## src/rtl/operand_fetch.sv

```systemverilog
// operand_fetch: read-side operand selection for the A..D register file.
//
// Takes a decode request naming two source registers, selects both operands
// from the register-file outputs (bypassing a same-cycle write-back) and
// presents the pair to the ALU stage through a valid/ready handshake. A
// 2-entry buffer (output entry + skid entry) keeps req_ready free of any
// combinational dependence on op_ready.
//
// Ports:
//   clk, reset              rising-edge clock, asynchronous active-high reset
//   req_valid/req_ready     decode request handshake
//   src_a_sel, src_b_sel    source register selects (00=A 01=B 10=C 11=D)
//   reg_a_in..reg_d_in      current register-file contents
//   wb_enable/select/data   register write happening this cycle
//   op_valid/op_ready       ALU-side handshake
//   operand_a, operand_b    registered operand pair
module operand_fetch #(
    parameter int unsigned DATA_WIDTH = 16
) (
    input  logic                  clk,
    input  logic                  reset,
    input  logic                  req_valid,
    output logic                  req_ready,
    input  logic [1:0]            src_a_sel,
    input  logic [1:0]            src_b_sel,
    input  logic [DATA_WIDTH-1:0] reg_a_in,
    input  logic [DATA_WIDTH-1:0] reg_b_in,
    input  logic [DATA_WIDTH-1:0] reg_c_in,
    input  logic [DATA_WIDTH-1:0] reg_d_in,
    input  logic                  wb_enable,
    input  logic [1:0]            wb_select,
    input  logic [DATA_WIDTH-1:0] wb_data,
    output logic                  op_valid,
    input  logic                  op_ready,
    output logic [DATA_WIDTH-1:0] operand_a,
    output logic [DATA_WIDTH-1:0] operand_b
);

    logic                  out_valid_q;
    logic [DATA_WIDTH-1:0] out_a_q;
    logic [DATA_WIDTH-1:0] out_b_q;
    logic                  skid_valid_q;
    logic [DATA_WIDTH-1:0] skid_a_q;
    logic [DATA_WIDTH-1:0] skid_b_q;

    logic                  acc;
    logic                  drn;
    logic [DATA_WIDTH-1:0] new_a;
    logic [DATA_WIDTH-1:0] new_b;

    // Select one operand; a write to the same register this cycle wins.
    function automatic logic [DATA_WIDTH-1:0] pick(input logic [1:0] sel);
        logic [DATA_WIDTH-1:0] val;
        unique case (sel)
            2'd0:    val = reg_a_in;
            2'd1:    val = reg_b_in;
            2'd2:    val = reg_c_in;
            default: val = reg_d_in;
        endcase
        if (wb_enable && (wb_select == sel)) begin
            val = wb_data;
        end
        return val;
    endfunction

    always_comb begin
        new_a = pick(src_a_sel);
        new_b = pick(src_b_sel);
    end

    // Ready is purely a function of the skid flop.
    assign req_ready = ~skid_valid_q;
    assign acc       = req_valid && req_ready;
    assign drn       = out_valid_q && op_ready;

    always_ff @(posedge clk or posedge reset) begin
        if (reset) begin
            out_valid_q  <= 1'b0;
            out_a_q      <= '0;
            out_b_q      <= '0;
            skid_valid_q <= 1'b0;
            skid_a_q     <= '0;
            skid_b_q     <= '0;
        end else if (skid_valid_q) begin
            // Full: only a drain can happen; skid moves forward in order.
            if (drn) begin
                out_a_q      <= skid_a_q;
                out_b_q      <= skid_b_q;
                skid_valid_q <= 1'b0;
                skid_a_q     <= '0;
                skid_b_q     <= '0;
            end
        end else if (!out_valid_q || drn) begin
            // Output entry is empty or being drained: new pair goes straight in.
            out_valid_q <= acc;
            if (acc) begin
                out_a_q <= new_a;
                out_b_q <= new_b;
            end
        end else if (acc) begin
            // Output entry stalled: park the new pair in the skid entry.
            skid_valid_q <= 1'b1;
            skid_a_q     <= new_a;
            skid_b_q     <= new_b;
        end
    end

    assign op_valid  = out_valid_q;
    assign operand_a = out_a_q;
    assign operand_b = out_b_q;

endmodule

```

## config.mk

```make
export PLATFORM = asap7
export DESIGN_NAME = operand_fetch
export DESIGN_NICKNAME = d
export VERILOG_FILES = /design/src/rtl/operand_fetch.sv
export SDC_FILE = /design/constraint.sdc
export NUM_CORES = 1
export LEC_CHECK = 0
export ABC_AREA = 0
export BUFFER_PORTS_ARGS = -buffer_cell BUFx2_ASAP7_75t_R
export CAP_MARGIN = 25
export CORE_AREA = 1 1 10.8 20.6
export CORNER = BC
export CTS_CLUSTER_DIAMETER = 5
export DETAILED_ROUTE_END_ITERATION = 10
export DIE_AREA = 0 0 11.8 21.6
export PLACE_DENSITY = 0.69
export SETUP_SLACK_MARGIN = 5.0
export SLEW_MARGIN = 10
export SYNTH_ARGS = -nofsm -noshare
export SYNTH_HDL_FRONTEND = slang
export SYNTH_SLANG_ARGS = --single-unit
```

## constraint.sdc

```tcl
# times in ps, capacitances in fF
create_clock -name clk -period 260 [get_ports clk]
set_input_delay 26 -clock clk [delete_from_list [all_inputs] [get_ports clk]]
set_output_delay 26 -clock clk [all_outputs]
set_load 5 [all_outputs]
```

### Word level (Yosys, flattened, before mapping)

Cells that the tools add are included.

| storage, ports and cells | value |
|---|---|
| logic and storage cells | 49 |
| register bits after elaboration | 66 |
| input bits | 91 |
| output and inout bits | 34 |

| cells by class | value |
|---|---|
| mux-type cells | 21 |
| reductions and logical operators | 13 |
| bitwise logic cells | 1 |
| equality and inequality tests | 8 |

Operators with widths:

| cell | number |
|---|---|
| 2-to-1 mux 16 bit | 15 |
| one-hot mux 16 bit (3 select lines) | 2 |
| AND reduction 3 bit | 2 |
| equality test 2 x 1 -> 1 bit, second input constant | 2 |
| equality test 2 bit | 2 |
| equality test 2 bit, second input constant | 2 |
| logical AND 1 bit | 4 |
| logical NOT 2 bit | 2 |
| 2-to-1 mux 1 bit | 4 |
| nonzero test 2 bit | 2 |
| inequality test 2 x 1 -> 1 bit, second input constant | 1 |
| inequality test 2 bit, second input constant | 1 |
| AND reduction 2 bit | 1 |
| logical NOT 1 bit | 1 |
| logical OR 1 bit | 1 |
| NOT 1 bit | 1 |

### Depth between registers and ports, before layout

Gate-level depths: netlist of run 1.

| depth | value |
|---|---|
| depth in word-level cells | 6 |
| gate-level depth with buffers | 6 |
| mapped depth without buffers | 4 |

### Worst setup path before layout of run 1

OpenSTA, ideal clock, no wires.

| path | value |
|---|---|
| path kind | reg-to-reg |
| start | register skid_valid_q |
| end | register skid_a_q[0] |
| required time | 245.3 ps |
| path slack | 72.0 ps |
| clock period less this slack | 188.0 ps |
| library setup time | 14.7 ps |
| buffers on the path | 1 |
| arrival time | 173.3 ps |
| cell stages (with the launch flop) | 6 |
| cell sequence | DFFASRHQNx1 -> INVx1 -> NAND2x1 -> AO21x1 -> BUFx2 -> OA21x2 |

| on the way | value |
|---|---|
| longest elaborated chain between the ends | 4 |
| elaborated cells on any way between the ends | 7 |
| those cells by class | 2 x eq/ne; 1 x mux; 1 x bitwise; 3 x reduce/logical |

RTL lines:

| what | line | text |
|---|---|---|
| from (decl) | 42 | `logic skid_valid_q;` |
| from (signal assigned) | 81 | `skid_valid_q <= 1'b0;` |
| from (signal assigned) | 89 | `skid_valid_q <= 1'b0;` |
| from (signal assigned) | 102 | `skid_valid_q <= 1'b1;` |
| NOT 1 bit (no source line) | n/a |  |
| logical AND 1 bit | 73 | `assign acc = req_valid && req_ready;` |
| nonzero test 2 bit (no source line) | n/a |  |
| AND reduction 3 bit (no source line) | n/a |  |
| to (signal assigned) | 103 | `skid_a_q <= new_a;` |
| to (decl) | 43 | `logic [DATA_WIDTH-1:0] skid_a_q;` |

Several ways; a longest one is shown, not always the timed one.
A chain may end at the register's enable or synchronous reset.

### Final worst setup path of run 1

| path | value |
|---|---|
| start | register out_valid_q, in the netlist op_valid |
| end | register out_a_q[4], in the netlist operand_a[4] |

| on the way | value |
|---|---|
| longest elaborated chain between the ends | 4 |
| elaborated cells on any way between the ends | 6 |
| those cells by class | 1 x eq/ne; 5 x reduce/logical |

RTL lines:

| what | line | text |
|---|---|---|
| from (decl) | 39 | `logic out_valid_q;` |
| from (signal assigned) | 78 | `out_valid_q <= 1'b0;` |
| from (signal assigned) | 95 | `out_valid_q <= acc;` |
| logical NOT 1 bit / logical AND 1 bit (equally long branches) | 93, 74 |  |
| logical OR 1 bit | 93 | `end else if (!out_valid_q \|\| drn) begin` |
| nonzero test 2 bit (no source line) | n/a |  |
| AND reduction 3 bit (no source line) (*) | n/a |  |
| to (signal assigned) | 87 | `out_a_q <= skid_a_q;` |
| to (signal assigned) | 97 | `out_a_q <= new_a;` |
| to (decl) | 40 | `logic [DATA_WIDTH-1:0] out_a_q;` |

Every way passes the cells marked *; elsewhere a longest branch is shown, timed or not.

==> results of run 1 <==
## power by group through the flow
stage / Combinational, mW / Clock [mW] / Sequential (mW)
floorplan: 1.38 / 0 / 0.864
global placement: 1.62 / 0 / 0.895
detailed placement: 1.64 / 0 / 0.902
CTS: 1.64 / 0.445 / 0.895
global route: 1.70 / 0.457 / 0.907
finish: 1.64 / 0.448 / 0.894
## cell type report
cell class,instances,area share
multi-input cells,419,0.536
flip-flops and latches,66,0.243
repair buffers,145,0.107
well taps,144,0.0408
tie cells,66,0.0281
clock buffers,15,0.0273
inverters,41,0.0179
## repair_timing
item / in CTS / in global routing
setup buffers: 0 / 0
hold endpoints to repair: 23 / 0
hold buffers: 1 / 0
gates resized for setup: 0 / 0
## layer usage
| layer | wire (um) | vias to the layer above |
|---|---|---|
| M7 | 0 | - |
| M6 | 0 | 0 |
| M5 | 84 | 0 |
| M4 | 201 | 79 |
| M3 | 1260 | 478 |
| M2 | 704 | 3693 |
| M1 | - | 2400 |
## worst min-delay path by stage
stage,to,cells after the start
6_report,op_valid,3
5_1_grt,skid_valid_q,3
4_1_cts,op_valid,3
3_5_place_dp,operand_a[8],2
3_3_place_gp,operand_a[8],2
2_1_floorplan,skid_valid_q,2
## critical path, cell delays in order (launching register included)
cell and delay, ps:
DFFASRHQNx1 56, NOR2x1 19, AND2x2 61, NAND2x1 24, OA211x2 22
## placed cells by master, fill, tap and decap left out, drive strengths merged
master / count
OA31: 32
DFFASRHQN: 66
OAI21: 33
OA211: 32
TIEHI: 66
AO211: 64
AO21: 35
NOR2: 1
AO33: 32
XNOR2: 4
OR2: 1
INV: 41
AND2: 82
BUF: 160
NAND3: 2
OA21: 33
NAND2: 68
## registers in the layout, indices dropped and copies added, names as in the netlist
register,cells
operand_b,16
skid_a_q,16
skid_b_q,16
operand_a,16
skid_valid_q,1
op_valid,1
## kinds of logic after synthesis
| group | after synthesis | share of synthesized area |
|---|---|---|
| AO/OA/AOI/OAI | 261 | 0.469 |
| AND/OR/NAND/NOR | 154 | 0.160 |
| buffers and inverters | 100 | 0.0744 |
| flip-flops | 66 | 0.289 |
| XOR/XNOR | 4 | 0.00774 |
| other | 1 | 0.000505 |
## metrics by stage
step / instance area [um^2] / utilization / worst slack (ps)
floorplan: 89.5 / - / 72.0
global placement: 100 / 0.526 / 50.3
detailed placement: 100 / 0.526 / 52.1
CTS: 103 / 0.542 / 53.0
global route: 103 / 0.542 / 42.3
finish: 103 / 0.542 / 48.9
==> results.md, run 1 <==
* Die area at 255 um^2
* GR Util M4 at 0.0230
* DRT Pass-1 Iters at 4
* Area of the core at 190 um^2
* Hold Crit Class: in2reg
* Die Ht at 21.6 um
* Fillers at 991
* Count of different cell masters after synthesis at 21
* Leak at 49.3 nW
* Via Count at 6,650
* Top-area cell type share of the netlist area at 0.289
* Die Width at 11.8 um
* CTS Buffer Depth at 2
* Setup violators final at 0
* Max-cap viol count at 0
* Multi-input gate area at 55.2 um^2
* Crit-path max FO at 32
* Number of global-route vias before repair at 6,488
* Tmin final at 211 ps
* Detailed-route wire length at 2250 um
* Placed insts at 880
* Dpl hpwl at 1700 um
* Clk Tree Root Cell: BUFx4
* Post-synthesis instance total at 586
* Synth warn at 1
* Cts bufs inserted at 9
* Tot GR Track Use at 0.109
* Worst-Margin Slew at 153 ps
* Clock-pin slew on the worst setup and hold paths at 10 ps
* Seq/Total Area, Yosys at 0.289
* Critical Path Start: op_valid
* Grt ovf at 0
* Min-delay src: op_ready
* Syn avg cell area at 0.148 um^2
* GPL Wtd Cong at 0.560
* Iteration-0 DRC Markers at 159
* Startpoint types: flop
* ANT nets after route at 0
* Critical path class: reg2reg
* Area contributors post-synth: DFFASRHQNx1 29%, AO211x2 17%, AND2x2 8.3%
* Post-Syn Area at 86.7 um^2
* Peak supply drop at 0.00996 V
* Drt wl/cell at 2.51 um
* Power Dens Cells at 29,000 nW/um^2
* RSZ-0062 raised after global routing: false
* Largest net degree at the start of global routing at 65
* Sw Share at 0.400
* Post-synth top cells: 82 x AND2x2, 68 x NAND2x1, 66 x DFFASRHQNx1
* Status: finished clean
* Share of layout cells above drive strength 1 at 0.589
* Final setup skew at 2.33 ps
* Logic pwr share at 0.550
* Yosys reg bits at 66
* Pins Over Slew Limit at 0
* GRT M3 Usage at 0.254
* TritonCTS clock tree: built
* I/O Buffers at 124
* DR vias/cell at 7.42
* Sequential Power Share at 0.300
* Final #Nets at 839
* Worst skew pair latency at 48 ps
* Asr flop ratio synth at 1.00
* Internal at 1.79 mW
* Worst reg2reg endpoint: operand_a[4]
* Reg2Reg Setup Slack at 49 ps
* Worst setup EP type: flop
* Io pins at 125
* Initial Utilization at 0.456
* Inserted Diodes at 0
* Hold_ws at 2.99 ps
* Final Hold Viols at 0
* Non-filler cells, final at 896
* Part of the power in the clock network at 0.150
* DRC violations left at 0
* Setup TNS at 0 ps
* H-tree depth at 3
* FF+latch area at 25.0 um^2
* Row count at 72
* Most common cell in the netlist: AND2x2
* Fmax at 4740 MHz
* GRT busiest layer: M3
* Area leader, netlist: DFFASRHQNx1
* Clk sink count at 66
* First-pass GRT wire length at 3500 um
* P&R area growth vs syn at 18.7%
* Setup crit end: operand_a[4]
* Crit path DAT at 244 ps
* R2R depth at 4
* Period utilization at 0.812
* Total chip power at 2.98 mW
* Crit Reg-Reg Startpoint: op_valid
* Grt M2 use at 0.213
* Psw at 1.19 mW
* Top_reg_cell synth: DFFASRHQNx1
* Max_slew headroom at 0.521
* Req. time, crit path at 293 ps
No activity file was read; power rests on OpenSTA's default activity.
==> run 2, diff against run 1 <==
- clock period: 260 -> 210 ps (I/O delays scaled with it)
==> results.md, run 2 (same netlist as run 1, synthesis figures left out) <==
* Total chip power at 3.69 mW (was 2.98 mW)
* Leak at 50.4 nW (was 49.3 nW)
* P&R area growth vs syn at 20.1% (was 18.7%)
* RSZ-0062 raised after global routing: false (unchanged)
* Tot GR Track Use at 0.108 (was 0.109)
* Worst setup EP type: primary output (was flop)
* Io pins at 125 (unchanged)
* Internal at 2.20 mW (was 1.79 mW)
* Area of the core at 190 um^2 (unchanged)
* Largest net degree at the start of global routing at 35 (was 65)
* Sequential Power Share at 0.301 (was 0.300)
* Part of the power in the clock network at 0.136 (was 0.150)
* ANT nets after route at 0 (unchanged)
* Final Hold Viols at 0 (unchanged)
* GPL Wtd Cong at 0.544 (was 0.560)
* Critical path class: reg2out (was reg2reg)
* Crit-path max FO at 18 (was 32)
* Die Width at 11.8 um (unchanged)
* DRC violations left at 0 (unchanged)
* Fmax at 5070 MHz
* Detailed-route wire length at 2230 um (was 2250 um)
* Clock-pin slew on the worst setup and hold paths at 10 ps (about the same)
* Commonest non-fill, non-tap cell in the layout: BUFx2 (unchanged)
* Max-cap viol count at 0 (unchanged)
* Clk sink count at 66 (unchanged)
* Final setup skew at 2.39 ps (was 2.33 ps)
* Status: finished clean (unchanged)
* Die area at 255 um^2 (unchanged)
* Grt ovf at 0 (unchanged)
* Power Dens Cells at 35,400 nW/um^2 (was 29,000 nW/um^2)
* Tmin final at 197 ps
* TritonCTS clock tree: built (unchanged)
* Pins Over Slew Limit at 0 (unchanged)
* Drt wl/cell at 2.46 um (was 2.51 um)
* Placed insts at 888 (was 880)
* Most frequent cells in the layout: 130 x BUFx2, 82 x AND2x2, 68 x NAND2x1 (was 127 x BUFx2, 82 x AND2x2, 68 x NAND2x1)
* Dpl hpwl at 1710 um (was 1700 um)
* Initial Utilization at 0.456 (unchanged)
* Slowest CP cell: DFFASRHQNx1 (was AND2x2)
* Cts bufs inserted at 9 (unchanged)
* Row count at 72 (unchanged)
* Max_slew headroom at 0.716 (was 0.521)
* Share of layout cells above drive strength 1 at 0.596 (was 0.589)
* Inserted Diodes at 0 (unchanged)
* DRT Pass-1 Iters at 3 (was 4)
* Logic pwr share at 0.563 (was 0.550)
* Non-filler cells, final at 908 (was 896)
* H-tree depth at 3 (unchanged)
* DR vias/cell at 7.35 (was 7.42)
* Sw Share at 0.403 (was 0.400)
* Psw at 1.48 mW (was 1.19 mW)
* CTS Buffer Depth at 2 (unchanged)
* First-pass GRT wire length at 3450 um (was 3500 um)
* Worst-Margin Slew at 90.8 ps (was 153 ps)
* Hold Crit Class: in2async (was in2reg)
* Setup TNS at 0 ps (unchanged)
* Worst skew pair latency at 49 ps (was 48 ps)
* Clk Tree Root Cell: BUFx4 (unchanged)
* Period utilization at 0.939
* Startpoint types: flop (unchanged)
* Req. time, crit path at 189 ps (was 293 ps)
* I/O Buffers at 124 (unchanged)
* Peak supply drop at 0.0129 V (was 0.00996 V)
* Final #Nets at 851 (was 839)
* Die Ht at 21.6 um (unchanged)
* Setup violators final at 0 (unchanged)
* Iteration-0 DRC Markers at 149 (was 159)
* CP max stage delay at 54 ps (was 61 ps)
* Crit path DAT at 176 ps (was 244 ps)
* Number of global-route vias before repair at 6,490 (was 6,488)
* Via Count at 6,675 (was 6,650)
* Cell Chain, Critical Path: INVx1, BUFx3, BUFx2 (was NOR2x1, AND2x2, NAND2x1, OA211x2)
==> run 2: cell count changes in the layout (fill, tap and decap cells not counted) <==
cell	delta
BUFx8	+2
BUFx3	+1
BUFx2	+3
BUFx12	-3
INVx4	+1
BUFx6f	+8
==> run 2: final cells by class <==
cell class                 instances  area, um^2
clock inverter                     1      0.0875
tie                               66        2.89
clock buffer                      14        2.46
fill                             984        85.9
timing repair buffer             157        12.5
sequential                        66        25.0
multi-input combinational        419        55.2
inverter                          41        1.84
tap                              144        4.20
==> run 2: routing by layer <==
layer | routed length, um | part of all wire | global-route usage | vias up
M1 | - | - | - | 2423
M2 | 713 | 0.32 | 0.203 | 3765
M3 | 1230 | 0.55 | 0.246 | 409
M4 | 179 | 0.080 | 0.0295 | 78
M5 | 112 | 0.050 | 0.0416 | 0
M6 | 0 | 0 | 0 | 0
M7 | 0 | 0 | 0 | -
==> run 2: final timing paths <==
path / depth (start not counted) / slack, ps / to / from
setup / recovery: 3 / 13 / op_valid / op_valid
hold / removal: 4 / 8 / operand_a[8] / reset
setup reg to reg: 6 / 20 / operand_b[9] / op_valid
hold reg to reg: 2 / 57 / op_valid / skid_valid_q
max in group asynchronous: 5 / 137 / operand_a[3] / reset
min in group clk: 4 / 9 / op_valid / op_ready
==> run 2: power by group through the flow <==
stage / Sequential, mW / Combinational [mW] / Clock [mW]
after global placement: 1.11 / 2.05 / 0
after detailed placement: 1.12 / 2.07 / 0
final: 1.11 / 2.07 / 0.503
after CTS: 1.11 / 2.07 / 0.505
after floorplan: 1.07 / 1.71 / 0
after global routing: 1.12 / 2.15 / 0.521
==> run 2: metrics by stage <==
| stage | instance area, um^2 | hold WS, ps | setup WS, ps | util |
|---|---|---|---|---|
| final | 104 | 8.01 | 12.8 | 0.548 |
| after global routing | 104 | 7.10 | 5.76 | 0.548 |
| after CTS | 104 | 5.90 | 10.2 | 0.547 |
| after detailed placement | 101 | 35.4 | 14.0 | 0.532 |
| after global placement | 101 | 35.5 | 12.7 | 0.532 |
| after floorplan | 89.5 | 34.0 | 22.0 | - |
==> run 2: critical path, delay by kind of cell, from the launching register on <==
kind                   cells  cell delay (ps)
buffers and inverters      3               68
flip-flops                 1               54
==> run 2: repair_timing <==
item / in CTS / in global routing
setup endpoints to repair: 0 / 1
resized for setup: 0 / 0
setup buffers: 0 / 1
hold endpoints to repair: 21 / 0
hold buffers: 4 / 0
